--- src/rtl/mux_ser8_pkg.sv ---
// Shared constants for the mux_ser8 parallel-to-serial sequencer.
// State encoding, widths and the select start/end values for either bit order.
package mux_ser8_pkg;

  localparam int unsigned SEL_W  = 3;
  localparam int unsigned WORD_W = 8;

  localparam logic [0:0] ST_IDLE  = 1'b0;
  localparam logic [0:0] ST_SHIFT = 1'b1;

  localparam logic [SEL_W-1:0] SEL_LO = 3'd0;
  localparam logic [SEL_W-1:0] SEL_HI = 3'd7;

  function automatic logic [SEL_W-1:0] sel_start(input bit msb_first);
    return msb_first ? SEL_HI : SEL_LO;
  endfunction

  function automatic logic [SEL_W-1:0] sel_end(input bit msb_first);
    return msb_first ? SEL_LO : SEL_HI;
  endfunction

endpackage

--- src/rtl/mux_ser8_mux8_1.sv ---
// Existing 8-to-1 bit selector driven by the serialiser's select counter.
module mux8_1
  import mux_ser8_pkg::*;
(
  input  logic [WORD_W-1:0] cin,
  input  logic [SEL_W-1:0]  sel,
  output logic              cout
);

  assign cout = cin[sel];

endmodule

--- src/rtl/mux_ser8.sv ---
// Parallel-to-serial sequencer: accepts an 8-bit word via valid/ready and
// walks a 3-bit select across the 8:1 mux, with back-to-back words and pause.
module mux_ser8
  import mux_ser8_pkg::*;
#(
  parameter bit MSB_FIRST = 1'b0
) (
  input  logic              clk,
  input  logic              rst,
  input  logic [WORD_W-1:0] din,
  input  logic              din_valid,
  output logic              din_ready,
  input  logic              pause,
  output logic [SEL_W-1:0]  sel,
  output logic              sout,
  output logic              sout_valid,
  output logic              done
);

  localparam logic [SEL_W-1:0] SEL_START = sel_start(MSB_FIRST);
  localparam logic [SEL_W-1:0] SEL_END   = sel_end(MSB_FIRST);

  logic [0:0]        state_q, state_d;
  logic [SEL_W-1:0]  sel_q, sel_d;
  logic [WORD_W-1:0] buf_q, buf_d;

  logic shifting;
  logic last_bit;
  logic accept;

  // Outputs depend only on registered state and pause, never on din/din_valid.
  always_comb begin
    shifting   = (state_q == ST_SHIFT) && !pause;
    last_bit   = shifting && (sel_q == SEL_END);
    din_ready  = (state_q == ST_IDLE) || last_bit;
    sout_valid = shifting;
    done       = last_bit;
    accept     = din_valid && din_ready;
  end

  always_comb begin
    state_d = state_q;
    sel_d   = sel_q;
    buf_d   = buf_q;
    if (accept) begin
      buf_d   = din;
      sel_d   = SEL_START;
      state_d = ST_SHIFT;
    end else if (last_bit) begin
      // Park sel at its start value so IDLE always presents it.
      sel_d   = SEL_START;
      state_d = ST_IDLE;
    end else if (shifting) begin
      sel_d = MSB_FIRST ? (sel_q - 3'd1) : (sel_q + 3'd1);
    end
  end

  always_ff @(posedge clk or posedge rst) begin
    if (rst) begin
      state_q <= ST_IDLE;
      sel_q   <= SEL_START;
      buf_q   <= '0;
    end else begin
      state_q <= state_d;
      sel_q   <= sel_d;
      buf_q   <= buf_d;
    end
  end

  assign sel = sel_q;

  mux8_1 u_mux (
    .cin  (buf_q),
    .sel  (sel_q),
    .cout (sout)
  );

endmodule

--- config.mk ---
export PLATFORM = asap7
export DESIGN_NAME = mux_ser8
export DESIGN_NICKNAME = d
export VERILOG_FILES = /design/src/rtl/mux_ser8_pkg.sv /design/src/rtl/mux_ser8_mux8_1.sv /design/src/rtl/mux_ser8.sv
export SDC_FILE = /design/constraint.sdc
export NUM_CORES = 1
export LEC_CHECK = 0
export BUFFER_PORTS_ARGS = -buffer_cell BUFx4_ASAP7_75t_R
export CAP_MARGIN = 20
export CORE_ASPECT_RATIO = 1.1
export CORE_UTILIZATION = 30
export CORNER = BC
export DETAILED_ROUTE_END_ITERATION = 10
export HOLD_SLACK_MARGIN = 3.0
export PLACE_DENSITY_LB_ADDON = 0.1
export SETUP_SLACK_MARGIN = 10.0
export SLEW_MARGIN = 5
export SYNTH_ARGS = -nofsm -noshare
export SYNTH_HDL_FRONTEND = slang
export SYNTH_SLANG_ARGS = --single-unit
--- constraint.sdc ---
# times in ps, capacitances in fF
create_clock -name clk -period 245 [get_ports clk]
set_input_delay 12.25 -clock clk [delete_from_list [all_inputs] [get_ports clk]]
set_output_delay 12.25 -clock clk [all_outputs]
set_load 5 [all_outputs]
* Word-level counts from Yosys, hierarchy flattened
Cells that the tools add are included.
** Operators by class
- Add/sub/neg operators :: 1
- Order comparisons :: 1
- Equality and inequality tests :: 1
- Mux-type cells :: 7
- Bitwise gates (word level) :: 1
- Reduce and logical (&&, ||, !) cells :: 7
** Operator list (count)
- $mux 3 :: 3
- $lt 3x4->1 const B :: 1
- $add 3x1->3 const B :: 1
- $bmux 1 s3 :: 1
- $eq 3x3->1 const B :: 1
- $logic_and 1x1->1 :: 3
- $mux 1 :: 3
- $reduce_bool 3->1 :: 1
- $reduce_bool 2->1 :: 1
- $logic_not 1->1 :: 1
- $logic_or 1x1->1 :: 1
- $not 1->1 :: 1
** Word-level totals
- Register bits after elaboration :: 12
- Input bits :: 12
- Output and inout port bits :: 7
- Logic and storage cells :: 21

* Depth between registers and ports, before layout
Gate-level depths: netlist (run 1).
- Word-level depth :: 6
- Mapped depth :: 5
- Gate-level depth less buffers :: 4

* Modules after synthesis
Synthesis (run 1) repeated with hierarchy kept, for this count alone.
** Second synthesis, totals
- Cell total of the unflattened synthesis :: 78
- Area, all modules :: 10.308 µm²
** By module, submodules not included
- mux_ser8 :: times used 1, cells each 60, area an instance 8.763 µm², sequential area each 4.549 µm²
- mux8_1 :: times used 1, cells each 18, area an instance 1.545 µm², sequential area each 0.000 µm²

* Worst setup path after synthesis (run 1)
Ideal clock, no wire load.
- Path type :: register to output
- Start point :: reg sel_q[2] (netlist: sel[2])
- End point :: out sout
- Data arrival time :: 147.6 ps
- Data required time :: 232.8 ps
- Path slack :: 85.2 ps
- Cell stages (with the launch flop) :: 5
- Path buffers :: 0
- Cell sequence :: DFFASRHQNx1 INVx1 OA211x2 AO21x1 OA21x2
** On the way
- Word-level cells in the longest chain between the ends :: 2
** RTL lines
- from (decl) :: RTL line mux_ser8.sv:24 : logic [SEL_W-1:0] sel_q, sel_d;
- from (signal assigned) :: RTL line mux_ser8.sv:65 : sel_q <= sel_d;
- $bmux 1 s3 :: RTL line mux_ser8_mux8_1.sv:10 : assign cout = cin[sel];
- $mux 1 (implied by the code) :: RTL line mux_ser8_mux8_1.sv:10
- to (decl) :: RTL line mux_ser8.sv:15 : output logic sout,
Every way passes these cells. The select of a mux whose other input is x is not followed.

* Worst setup path in the final report (run 1)
- Start point :: reg sel_q[2] (netlist: sel[2])
- End point :: reg buf_q[2]
** On the way
- Word-level cells in the longest chain between the ends :: 4
** RTL lines
- $eq 3x3->1 :: RTL line mux_ser8.sv:34 : last_bit = shifting && (sel_q == SEL_END);
- $logic_and 1x1->1 :: RTL line mux_ser8.sv:34
- $logic_or 1x1->1 :: RTL line mux_ser8.sv:35 : din_ready = (state_q == ST_IDLE) || last_bit;
- $logic_and 1x1->1 :: RTL line mux_ser8.sv:38 : accept = din_valid && din_ready;
- to (signal assigned) :: RTL line mux_ser8.sv:66 : buf_q <= buf_d;
- to (decl) :: RTL line mux_ser8.sv:25 : logic [WORD_W-1:0] buf_q, buf_d;
Every way passes these cells.
A chain may end at the register's enable or synchronous reset.

==> metrics.txt, run 1 <==
Top Family by Delay on Critical Path compound AO/OA/AOI/OAI gates; max-slew violations 0; Yosys top cell area share 0.491; largest net degree at the start of global routing 20; count leader, synth NAND2x1; Final Cycle Share 0.820; compound-gate portion of the synthesized area 0.178; Power Dens Cells 33200 mW/mm^2; H-tree depth 1; routed via count 659; Hold/Removal Path Class in2reg; Comb pwr share 0.564; Setup crit end kind flip-flop; Via density between 4 and 5; ordered cell list for the critical path OR4x1, AO21x1, NAND2x1, OA21x2; DIE AREA around 57 sq um; Worst VDD drop approximately 12000 uV; final hold slack around 11 ps; Area Growth Syn to Fin 45.4%; Startpoint Class flip-flop; Final Cell Area 13.5 sq um; first-pass GRT wire length around 280 microns; setup TNS 0 ps; sequential cell fraction of total power 0.349; sequential area share after synthesis 0.491; GRT overflow 0; Simple-Gate Fraction of Synth Area 0.228; cells after synthesis 66; Min Clock Period, post-route approximately 200 ps; Rel. slew slack 0.644; clock transition at the registers of the reported paths roughly 15 ps; clock skew 1.57 ps; pre-CTS WS roughly 47 ps; CP max FO 19; Post-DP Area about 13 sq um; main combinational cell family by area after synthesis simple AND/OR/NAND/NOR gates; fmax approximately 5000 MHz; CTS Sinks 12; Tot GR Track Use 0.0398; area of the mapped netlist between 9 and 10 sq um; Pint around 0.00028 W; Ports 19; Largest stage delay, worst path about 56 ps; sw power roughly 0.00017 W; average wire per cell in the routed design about 1.1 microns; worst slew pin tran about 110 ps; Net Sw Frac 0.369; fraction of layout cells with a size suffix above 1 0.462; synth cell count leaders 13 x NAND2x1, 12 x DFFASRHQNx1, 9 x INVx1, 9 x OA21x2; status completed; Final setup viols 0; Max-Cap Viols 0; row count 21; critical path type reg2reg; Setup Buffers After CTS 0; final core occ 0.454; Die Y a little under 8 microns; post-synth top area cell DFFASRHQNx1; Hold Fails Final Rpt 0; fin worst setup slack around 44 ps; top post-synthesis cells by area DFFASRHQNx1 49%, NAND2x1 12%, OA21x2 9.9%, INVx1 4.2%, OA211x2 3.8%; worst skew pair latency ~29 ps; Initial DRC Count 11; Post-synth ARST share 1.00; IO Port Bufs 18; Yosys warning total 1; Max Root-Sink Buffers 2; floorplan core area 29.7 sq um; Synth Flop Type DFFASRHQNx1; Die W 7.30 microns; number of global-route vias before repair slightly below 700; final WL roughly 160 microns; clock share of power 0.087; CTS tree built; Mean Syn Cell Area around 0.14 sq um; total CTS buffers 3; gpl congestion about 0.46; HPWL reported at the end of detailed placement about 120 microns; Pre-antenna DRT Iters 2; P_leak 6.74 nW; Critical Path RT between 200 and 300 ps; post_cts resized 0; effective utilization at floorplan 0.312; xor and xnor area share after synthesis 0.0173; Unique masters post-synth 17; Crit path arrival time 217 ps; crit path buf inv count 0; drt drc 0; Root Buffer BUFx2; RSZ-0062 raised after global routing false; diode count 0; adder-cell share of the synthesized area 0; #FFs+latches synth 12; Worst path slowest cell AO21x1; final net count 120; antenna-violating nets left 0
==> power groups by stage <==
stage          combinational [W]  sequential (W)  clock (W)
6_report                0.000253        0.000156  0.0000389
5_1_grt                 0.000264        0.000159  0.0000431
2_1_floorplan           0.000202        0.000155          0
4_1_cts                 0.000255        0.000157  0.0000404
3_3_place_gp            0.000252        0.000159          0
3_5_place_dp            0.000251        0.000159          0
==> final timing paths <==
| path | from | slack (ps) | cells after the start | to |
|---|---|---|---|---|
| max in group asynchronous | rst | 216 | 3 | buf_q[4] |
| min in group asynchronous | rst | 13 | 3 | buf_q[3] |
| setup / recovery | sel[2] | 44 | 4 | buf_q[2] |
| setup reg to reg | sel[2] | 44 | 4 | buf_q[2] |
| hold reg to reg | buf_q[6] | 48 | 2 | buf_q[6] |
| hold / removal | din_valid | 11 | 3 | state_q |
==> sequential cells by signal, summed over array words and instances (netlist names) <==
signal and cells:
buf_q 8, sel 3, state_q 1
==> layer usage <==
metal | GRT usage | up-vias | wire length (microns)
M7 | 0 | - | 0
M6 | 0 | 0 | 0
M5 | 0.0244 | 0 | 10
M4 | 0.0241 | 14 | 12
M3 | 0.0707 | 22 | 72
M2 | 0.0797 | 345 | 62
M1 | - | 278 | -
==> logic make-up after synthesis <==
kind of cell	after synthesis
AOI/OAI and AO/OA	16
xor gates and xnor gates	1
buffers and inverters	12
DFF	12
other	1
and+or+nand+nor	24
==> area by class of cell <==
type / instances / area [sq um]
Clock buffer: 3 / 0.219
Multi-Input combinational cell: 41 / 3.92
Tie cell: 12 / 0.525
Inverter: 9 / 0.394
Tap cell: 42 / 1.22
Timing Repair Buffer: 29 / 2.65
Sequential cell: 12 / 4.55
Fill cell: 172 / 16.2
==> worst reg2reg max path: cells and delay by family (launching register included) <==
family,cells,stage delay [ps]
compound gates,2,74
flops,1,53
simple gates,2,60
==> cell usage in the layout, fill, tap and decap left out <==
cell type,n
OR4x1,1
AND2x2,1
BUFx4,18
TIEHIx1,12
DFFASRHQNx1,12
BUFx3,1
OAI21x1,1
OA211x2,3
NOR2x1,2
INVx1,9
OR3x1,2
AND3x1,2
OA21x2,9
OR2x2,3
BUFx2,13
XNOR2x2,1
NAND2x1,13
AO21x1,3
==> stage by stage <==
| stage | total power [W] | cells |
|---|---|---|
| final | 0.000448 | 148 |
| after global routing | 0.000467 | 148 |
| after global placement | 0.000411 | 135 |
| after detailed placement | 0.000410 | 135 |
| after floorplan | 0.000358 | 77 |
| after CTS | 0.000453 | 148 |
==> repair_timing <==
action	in CTS	in global routing
hold buffers	10	0
endpoints found under the setup margin	0	0
hold endpoints to repair	16	0
(Power assumes the default switching activity.)
==> run 2: changes to the inputs <==
- clock period: 245 -> 170 ps (I/O delays scaled with it)
==> run 2 against run 1 <==
Net effect:
- the flow now finishes with violations (setup timing)
- routed wire length increased by 17%
- via count increased by 10%
- clock skew increased by 0.20 ps
- sequential cell count unchanged
- critical path type is now reg2out
==> metrics.txt, run 2 (synthesis results as in run 1) <==
fmax approximately 5400 MHz; CTS tree built; effective utilization at floorplan 0.312 (unchanged); Startpoint Class flip-flop; Root Buffer BUFx2; Tot GR Track Use 0.0431 (+0.00325); IO Port Bufs 18 (unchanged); most flop-heavy register buf_q; Final Cycle Share 1.08; Largest stage delay, worst path 48 ps (-8 ps); Worst VDD drop 21700 uV (+78%); sw power 0.000273 W (+65%); RSZ-0062 raised after global routing true; largest net degree at the start of global routing 13 (-35%); total power 0.000751 W (+68%); HPWL reported at the end of detailed placement 127 microns (+5.1%); max-slew violations 0 (unchanged); fin worst setup slack -13.6 ps (-57.6 ps); Die Y 7.83 microns (unchanged); crit path buf inv count 2 (+2); Fill cells 186 (+8.1%); CP max FO 5 (-14); Final setup viols 2 (+2); commonest non-fill, non-tap cells in the layout 15 x BUFx4, 14 x BUFx2, 12 x DFFASRHQNx1, 12 x TIEHIx1, 9 x OA21x2; drt drc 0 (unchanged); Via density 4.58 (+2.8%); total CTS buffers 3 (unchanged); DIE AREA 57.2 sq um (unchanged); worst skew pair latency 30 ps (about the same); number of global-route vias before repair 715 (+4.4%); Power Dens Cells 49500 mW/mm^2 (+49%); P_leak 8.96 nW (+33%); H-tree depth 1 (unchanged); max reg flops 8 (unchanged); average wire per cell in the routed design 1.15 microns (+8.5%); final net count 131 (+9.2%); Pint 0.000478 W (+69%); gpl congestion 0.458 (about the same); ordered cell list for the critical path BUFx6f, NAND2x1, OA211x2, OR3x1, OA21x2, BUFx6f; fraction of layout cells with a size suffix above 1 0.590 (+0.127); Worst path slowest cell DFFASRHQNx1; Ports 19 (unchanged); Die W 7.30 microns (unchanged); sequential cell fraction of total power 0.308 (-0.041); row count 21 (unchanged); floorplan core area 29.7 sq um (unchanged); clock share of power 0.076 (-0.011); Rel. slew slack 0.765 (+0.121); Area Growth Syn to Fin 63.7%; Pre-antenna DRT Iters 2 (unchanged); routed via count 728 (+10%); critical path type reg2out; GRT overflow 0 (unchanged); failing checks setup timing; CTS Sinks 12 (unchanged); pre-CTS WS 10.9 ps (-36.4 ps); clock transition at the registers of the reported paths 15 ps (about the same); Critical Path RT 162 ps (-99 ps); final core occ 0.511 (+0.0569); Hold/Removal Path Class in2reg; Hold Fails Final Rpt 0 (unchanged); final WL 183 microns (+17%); Top Family by Delay on Critical Path flip-flops; Min Clock Period, post-route approximately 180 ps; Net Sw Frac 0.364 (-0.00545); Comb pwr share 0.616 (+0.052); Setup crit end kind output pin; clock skew 1.77 ps (+0.197 ps); antenna-violating nets left 0 (unchanged); commonest non-fill, non-tap cell in the layout BUFx4; Crit path arrival time 175 ps (-42 ps); Max Root-Sink Buffers 2 (unchanged); status finished, violations left; diode count 0 (unchanged); first-pass GRT wire length 299 microns (+7.2%); Initial DRC Count 19 (+8); CP dominant cell by count BUFx6f; worst slew pin tran 75.1 ps (-38.8 ps); Max-Cap Viols 0 (unchanged)
-- run 2: worst reg2reg max path: stages, from the launching register on --
cell and delay [ps]:
DFFASRHQNx1 43, BUFx3 16, OR4x1 28, AO21x2 23, BUFx6f 19, NAND2x2 10
OA21x2 17
-- run 2: per-stage QoR --
stage | hold slack, ps | cells | setup TNS (ps) | area [sq um]
floorplan | 9.57 | 77 | 0 | 9.75
global placement | 27.8 | 138 | 0 | 12.9
detailed placement | 28.2 | 138 | 0 | 12.9
CTS | 5.62 | 158 | -25.6 | 14.6
global route | 6.25 | 159 | -35.3 | 15.2
finish | 7.00 | 159 | -15.4 | 15.2
-- run 2: routing by layer --
layer,global-route usage,vias up,routed length (microns)
M1,-,300,-
M2,0.0865,386,76
M5,0.0274,0,14
M6,0,0,0
M7,0,-,0
M3,0.0814,28,81
M4,0.0181,14,12
-- run 2: cell type report --
class	instances	area (sq um)	area share
Sequential cell	12	4.55	0.300
Multi-Input combinational cell	41	4.34	0.286
Timing Repair Buffer	40	3.91	0.257
Tap cell	42	1.22	0.0807
Tie cell	12	0.525	0.0346
Inverter	9	0.408	0.0269
Clock buffer	3	0.219	0.0144
-- run 2: power by group through the flow --
| stage | sequential [W] | combinational (W) | clock [W] |
|---|---|---|---|
| 3_3_place_gp | 0.000222 | 0.000387 | 0 |
| 6_report | 0.000231 | 0.000463 | 0.0000569 |
| 5_1_grt | 0.000234 | 0.000480 | 0.0000618 |
| 4_1_cts | 0.000222 | 0.000445 | 0.0000588 |
| 3_5_place_dp | 0.000223 | 0.000387 | 0 |
| 2_1_floorplan | 0.000224 | 0.000292 | 0 |
-- run 2: repair_timing --
item                                    in CTS  in global routing
pin swaps                                    9                  2
endpoints found under the setup margin       3                 14
hold buffers                                10                  0
cloned                                       3                  0
resized for setup                           11                  9
setup buffers                                4                  1
endpoints found under the hold margin       21                  0
-- run 2: worst paths after layout --
kind,start,end,slack [ps],depth (start not counted)
max in group asynchronous,rst,buf_q[0],146,3
max,sel[1],sout,-14,6
min in group asynchronous,rst,sel[2],11,3
max reg2reg,sel[2],buf_q[1],0.9,6
min,din_valid,state_q,7,3
min reg2reg,buf_q[2],buf_q[2],48,2
==> run 3: changes to the inputs <==
- CORE_UTILIZATION: 30 -> 36
- REMOVE_ABC_BUFFERS: not set -> 1
- SETUP_SLACK_MARGIN: 10.0 -> not set
==> run 3 against run 2 <==
Net effect:
- the run still ends with setup timing unresolved
- via count grew 0.27%
- hold slack lost 1.7 ps
- clock skew grew 0.13 ps
- critical endpoint unchanged
- largest cell class unchanged
- highest routed layer unchanged
==> metrics.txt, run 3 (synthesis results as in run 1) <==
status finished, violations left; failing checks setup timing; Max-Cap Viols 0 (unchanged); gpl congestion 0.458 (about the same); routed via count 730 (+0.27%); final WL 171 microns (-6.6%); Hold/Removal Path Class in2reg; Register Area 4.55 sq um (unchanged); row count 19 (-9.5%); Min Clock Period, post-route 187 ps (+3.49 ps); effective utilization at floorplan 0.376 (+0.0639); clock transition at the registers of the reported paths 17 ps (+2 ps); antenna-violating nets left 0 (unchanged); worst skew pair latency 30 ps (about the same); fraction of layout cells with a size suffix above 1 0.560 (-0.0294); Startpoint Class flip-flop; Tot GR Track Use 0.0470 (+0.00389); Worst VDD drop 16300 uV (-25%); CP max FO 5 (unchanged); average wire per cell in the routed design 1.11 microns (-3.5%); Via density 4.74 (+3.5%); Ports 19 (unchanged); max-slew violations 0 (unchanged); worst slew pin tran 74.0 ps (-1.09 ps); Crit path arrival time 179 ps (+4 ps); GRT overflow 0 (unchanged); DIE AREA 50.1 sq um (-12%); CTS Sinks 12 (unchanged); CP dominant cell by count BUFx6f; total CTS buffers 3 (unchanged); Max Root-Sink Buffers 2 (unchanged); Final Cycle Share 1.10 (+0.0205); ordered cell list for the critical path BUFx6f, NAND2x1, OA211x2, OR3x1, OA21x2, BUFx6f; fmax 5340 MHz (-1.9%); Multi-input gate area 4.23 sq um (-2.7%); P_leak 8.68 nW (-3.1%); Root Buffer BUFx2; floorplan core area 24.7 sq um (-17%); Largest stage delay, worst path 50 ps (about the same); first-pass GRT wire length 289 microns (-3.3%); CTS tree built; Pre-antenna DRT Iters 2 (unchanged); Critical Path RT 162 ps (about the same); drt drc 0 (unchanged); final hold slack 5.34 ps (-1.66 ps); Die W 6.84 microns (-6.3%); Worst path slowest cell DFFASRHQNx1; clock skew 1.90 ps (+0.127 ps); Final setup viols 5 (+3); total power 0.000758 W (+0.92%); diode count 0 (unchanged); Die Y 7.32 microns (-6.5%); commonest non-fill, non-tap cell in the layout BUFx4; RSZ-0062 raised after global routing true; Setup crit end kind output pin; IO Port Bufs 18 (unchanged); most flop-heavy register buf_q; critical path type reg2out; final net count 129 (-1.5%); largest net degree at the start of global routing 20 (+7); HPWL reported at the end of detailed placement 118 microns (-6.9%); H-tree depth 1 (unchanged); Power Dens Cells 50900 mW/mm^2 (+3.0%); Initial DRC Count 2 (-17); Hold Fails Final Rpt 0 (unchanged); commonest non-fill, non-tap cells in the layout 16 x BUFx4, 15 x BUFx2, 12 x DFFASRHQNx1, 12 x TIEHIx1; Fill cells 148 (-20%); number of global-route vias before repair 753 (+5.3%); Area Growth Syn to Fin 60.4%; Rel. slew slack 0.769 (+0.00341); max reg flops 8 (unchanged); fin worst setup slack -17.1 ps (-3.49 ps)
==> run 3: cell count changes in the layout (fill, tap and decap cells not counted) <==
cell	delta
BUFx3	-3
NAND2x1	+2
NAND2x2	-2
BUFx2	+1
BUFx4	+1
BUFx6f	-1
BUFx8	+1
INVx1	+1
INVx2	-1
==> run 3: repair_timing <==
action	in CTS	in global routing
endpoints found under the hold margin	21	0
setup endpoints to repair	3	11
gates resized for setup	4	9
hold buffers	10	0
cloned	1	2
pin swaps	4	1
setup buffers	3	1
==> run 3: final timing paths <==
kind                       slack [ps]  startpoint        to  cells after the start
setup / recovery                  -17      sel[1]      sout                      6
hold / removal                      5   din_valid   state_q                      3
setup reg to reg                   -2      sel[2]  buf_q[3]                      6
hold reg to reg                    48    buf_q[3]  buf_q[3]                      2
max in group asynchronous         147         rst   state_q                      3
min in group asynchronous           9         rst    sel[2]                      3
==> run 3: per-stage QoR <==
step           area, sq um  setup slack, ps  TNS (ps)  utilization  instances
6_report              14.9            -17.1     -25.3        0.603        154
3_5_place_dp          12.7             7.21         0        0.516        133
2_1_floorplan         9.39            -33.5      -318            -         74
3_3_place_gp          12.7             9.62         0        0.516        133
5_1_grt               14.9            -21.6     -59.4        0.603        154
4_1_cts               14.3            -17.5     -23.0        0.578        151
==> run 3: power by group <==
part | switching [W] | leakage (nW) | internal, W | total [W]
clock network | 0.0000361 | 0.283 | 0.0000500 | 0.0000861
logic | 0.000184 | 6.92 | 0.000257 | 0.000441
registers | 0.0000486 | 1.48 | 0.000182 | 0.000231
total | 0.000268 | 8.68 | 0.000489 | 0.000758
==> run 3: layout make-up <==
type / instances / area share
tie cells: 12 / 0.0353
inverters: 9 / 0.0265
well taps: 38 / 0.0745
multi-input cells: 41 / 0.284
repair buffers: 38 / 0.247
flip-flops and latches: 12 / 0.306
clock buffers: 4 / 0.0265
==> run 3: worst max-delay path: cells and delay by family, from the launching register on <==
| kind | cells | cell delay [ps] |
|---|---|---|
| buf+inv | 2 | 32 |
| compound gates | 2 | 39 |
| flops | 1 | 50 |
| simple gates | 2 | 27 |
==> run 3: layer usage <==
layer / wire [microns] / global-route usage / up-vias
M7: 0 / 0 / -
M6: 0 / 0 / 0
M5: 9 / 0.0248 / 0
M4: 19 / 0.0293 / 13
M3: 81 / 0.0834 / 37
M2: 61 / 0.0967 / 383
M1: - / - / 297
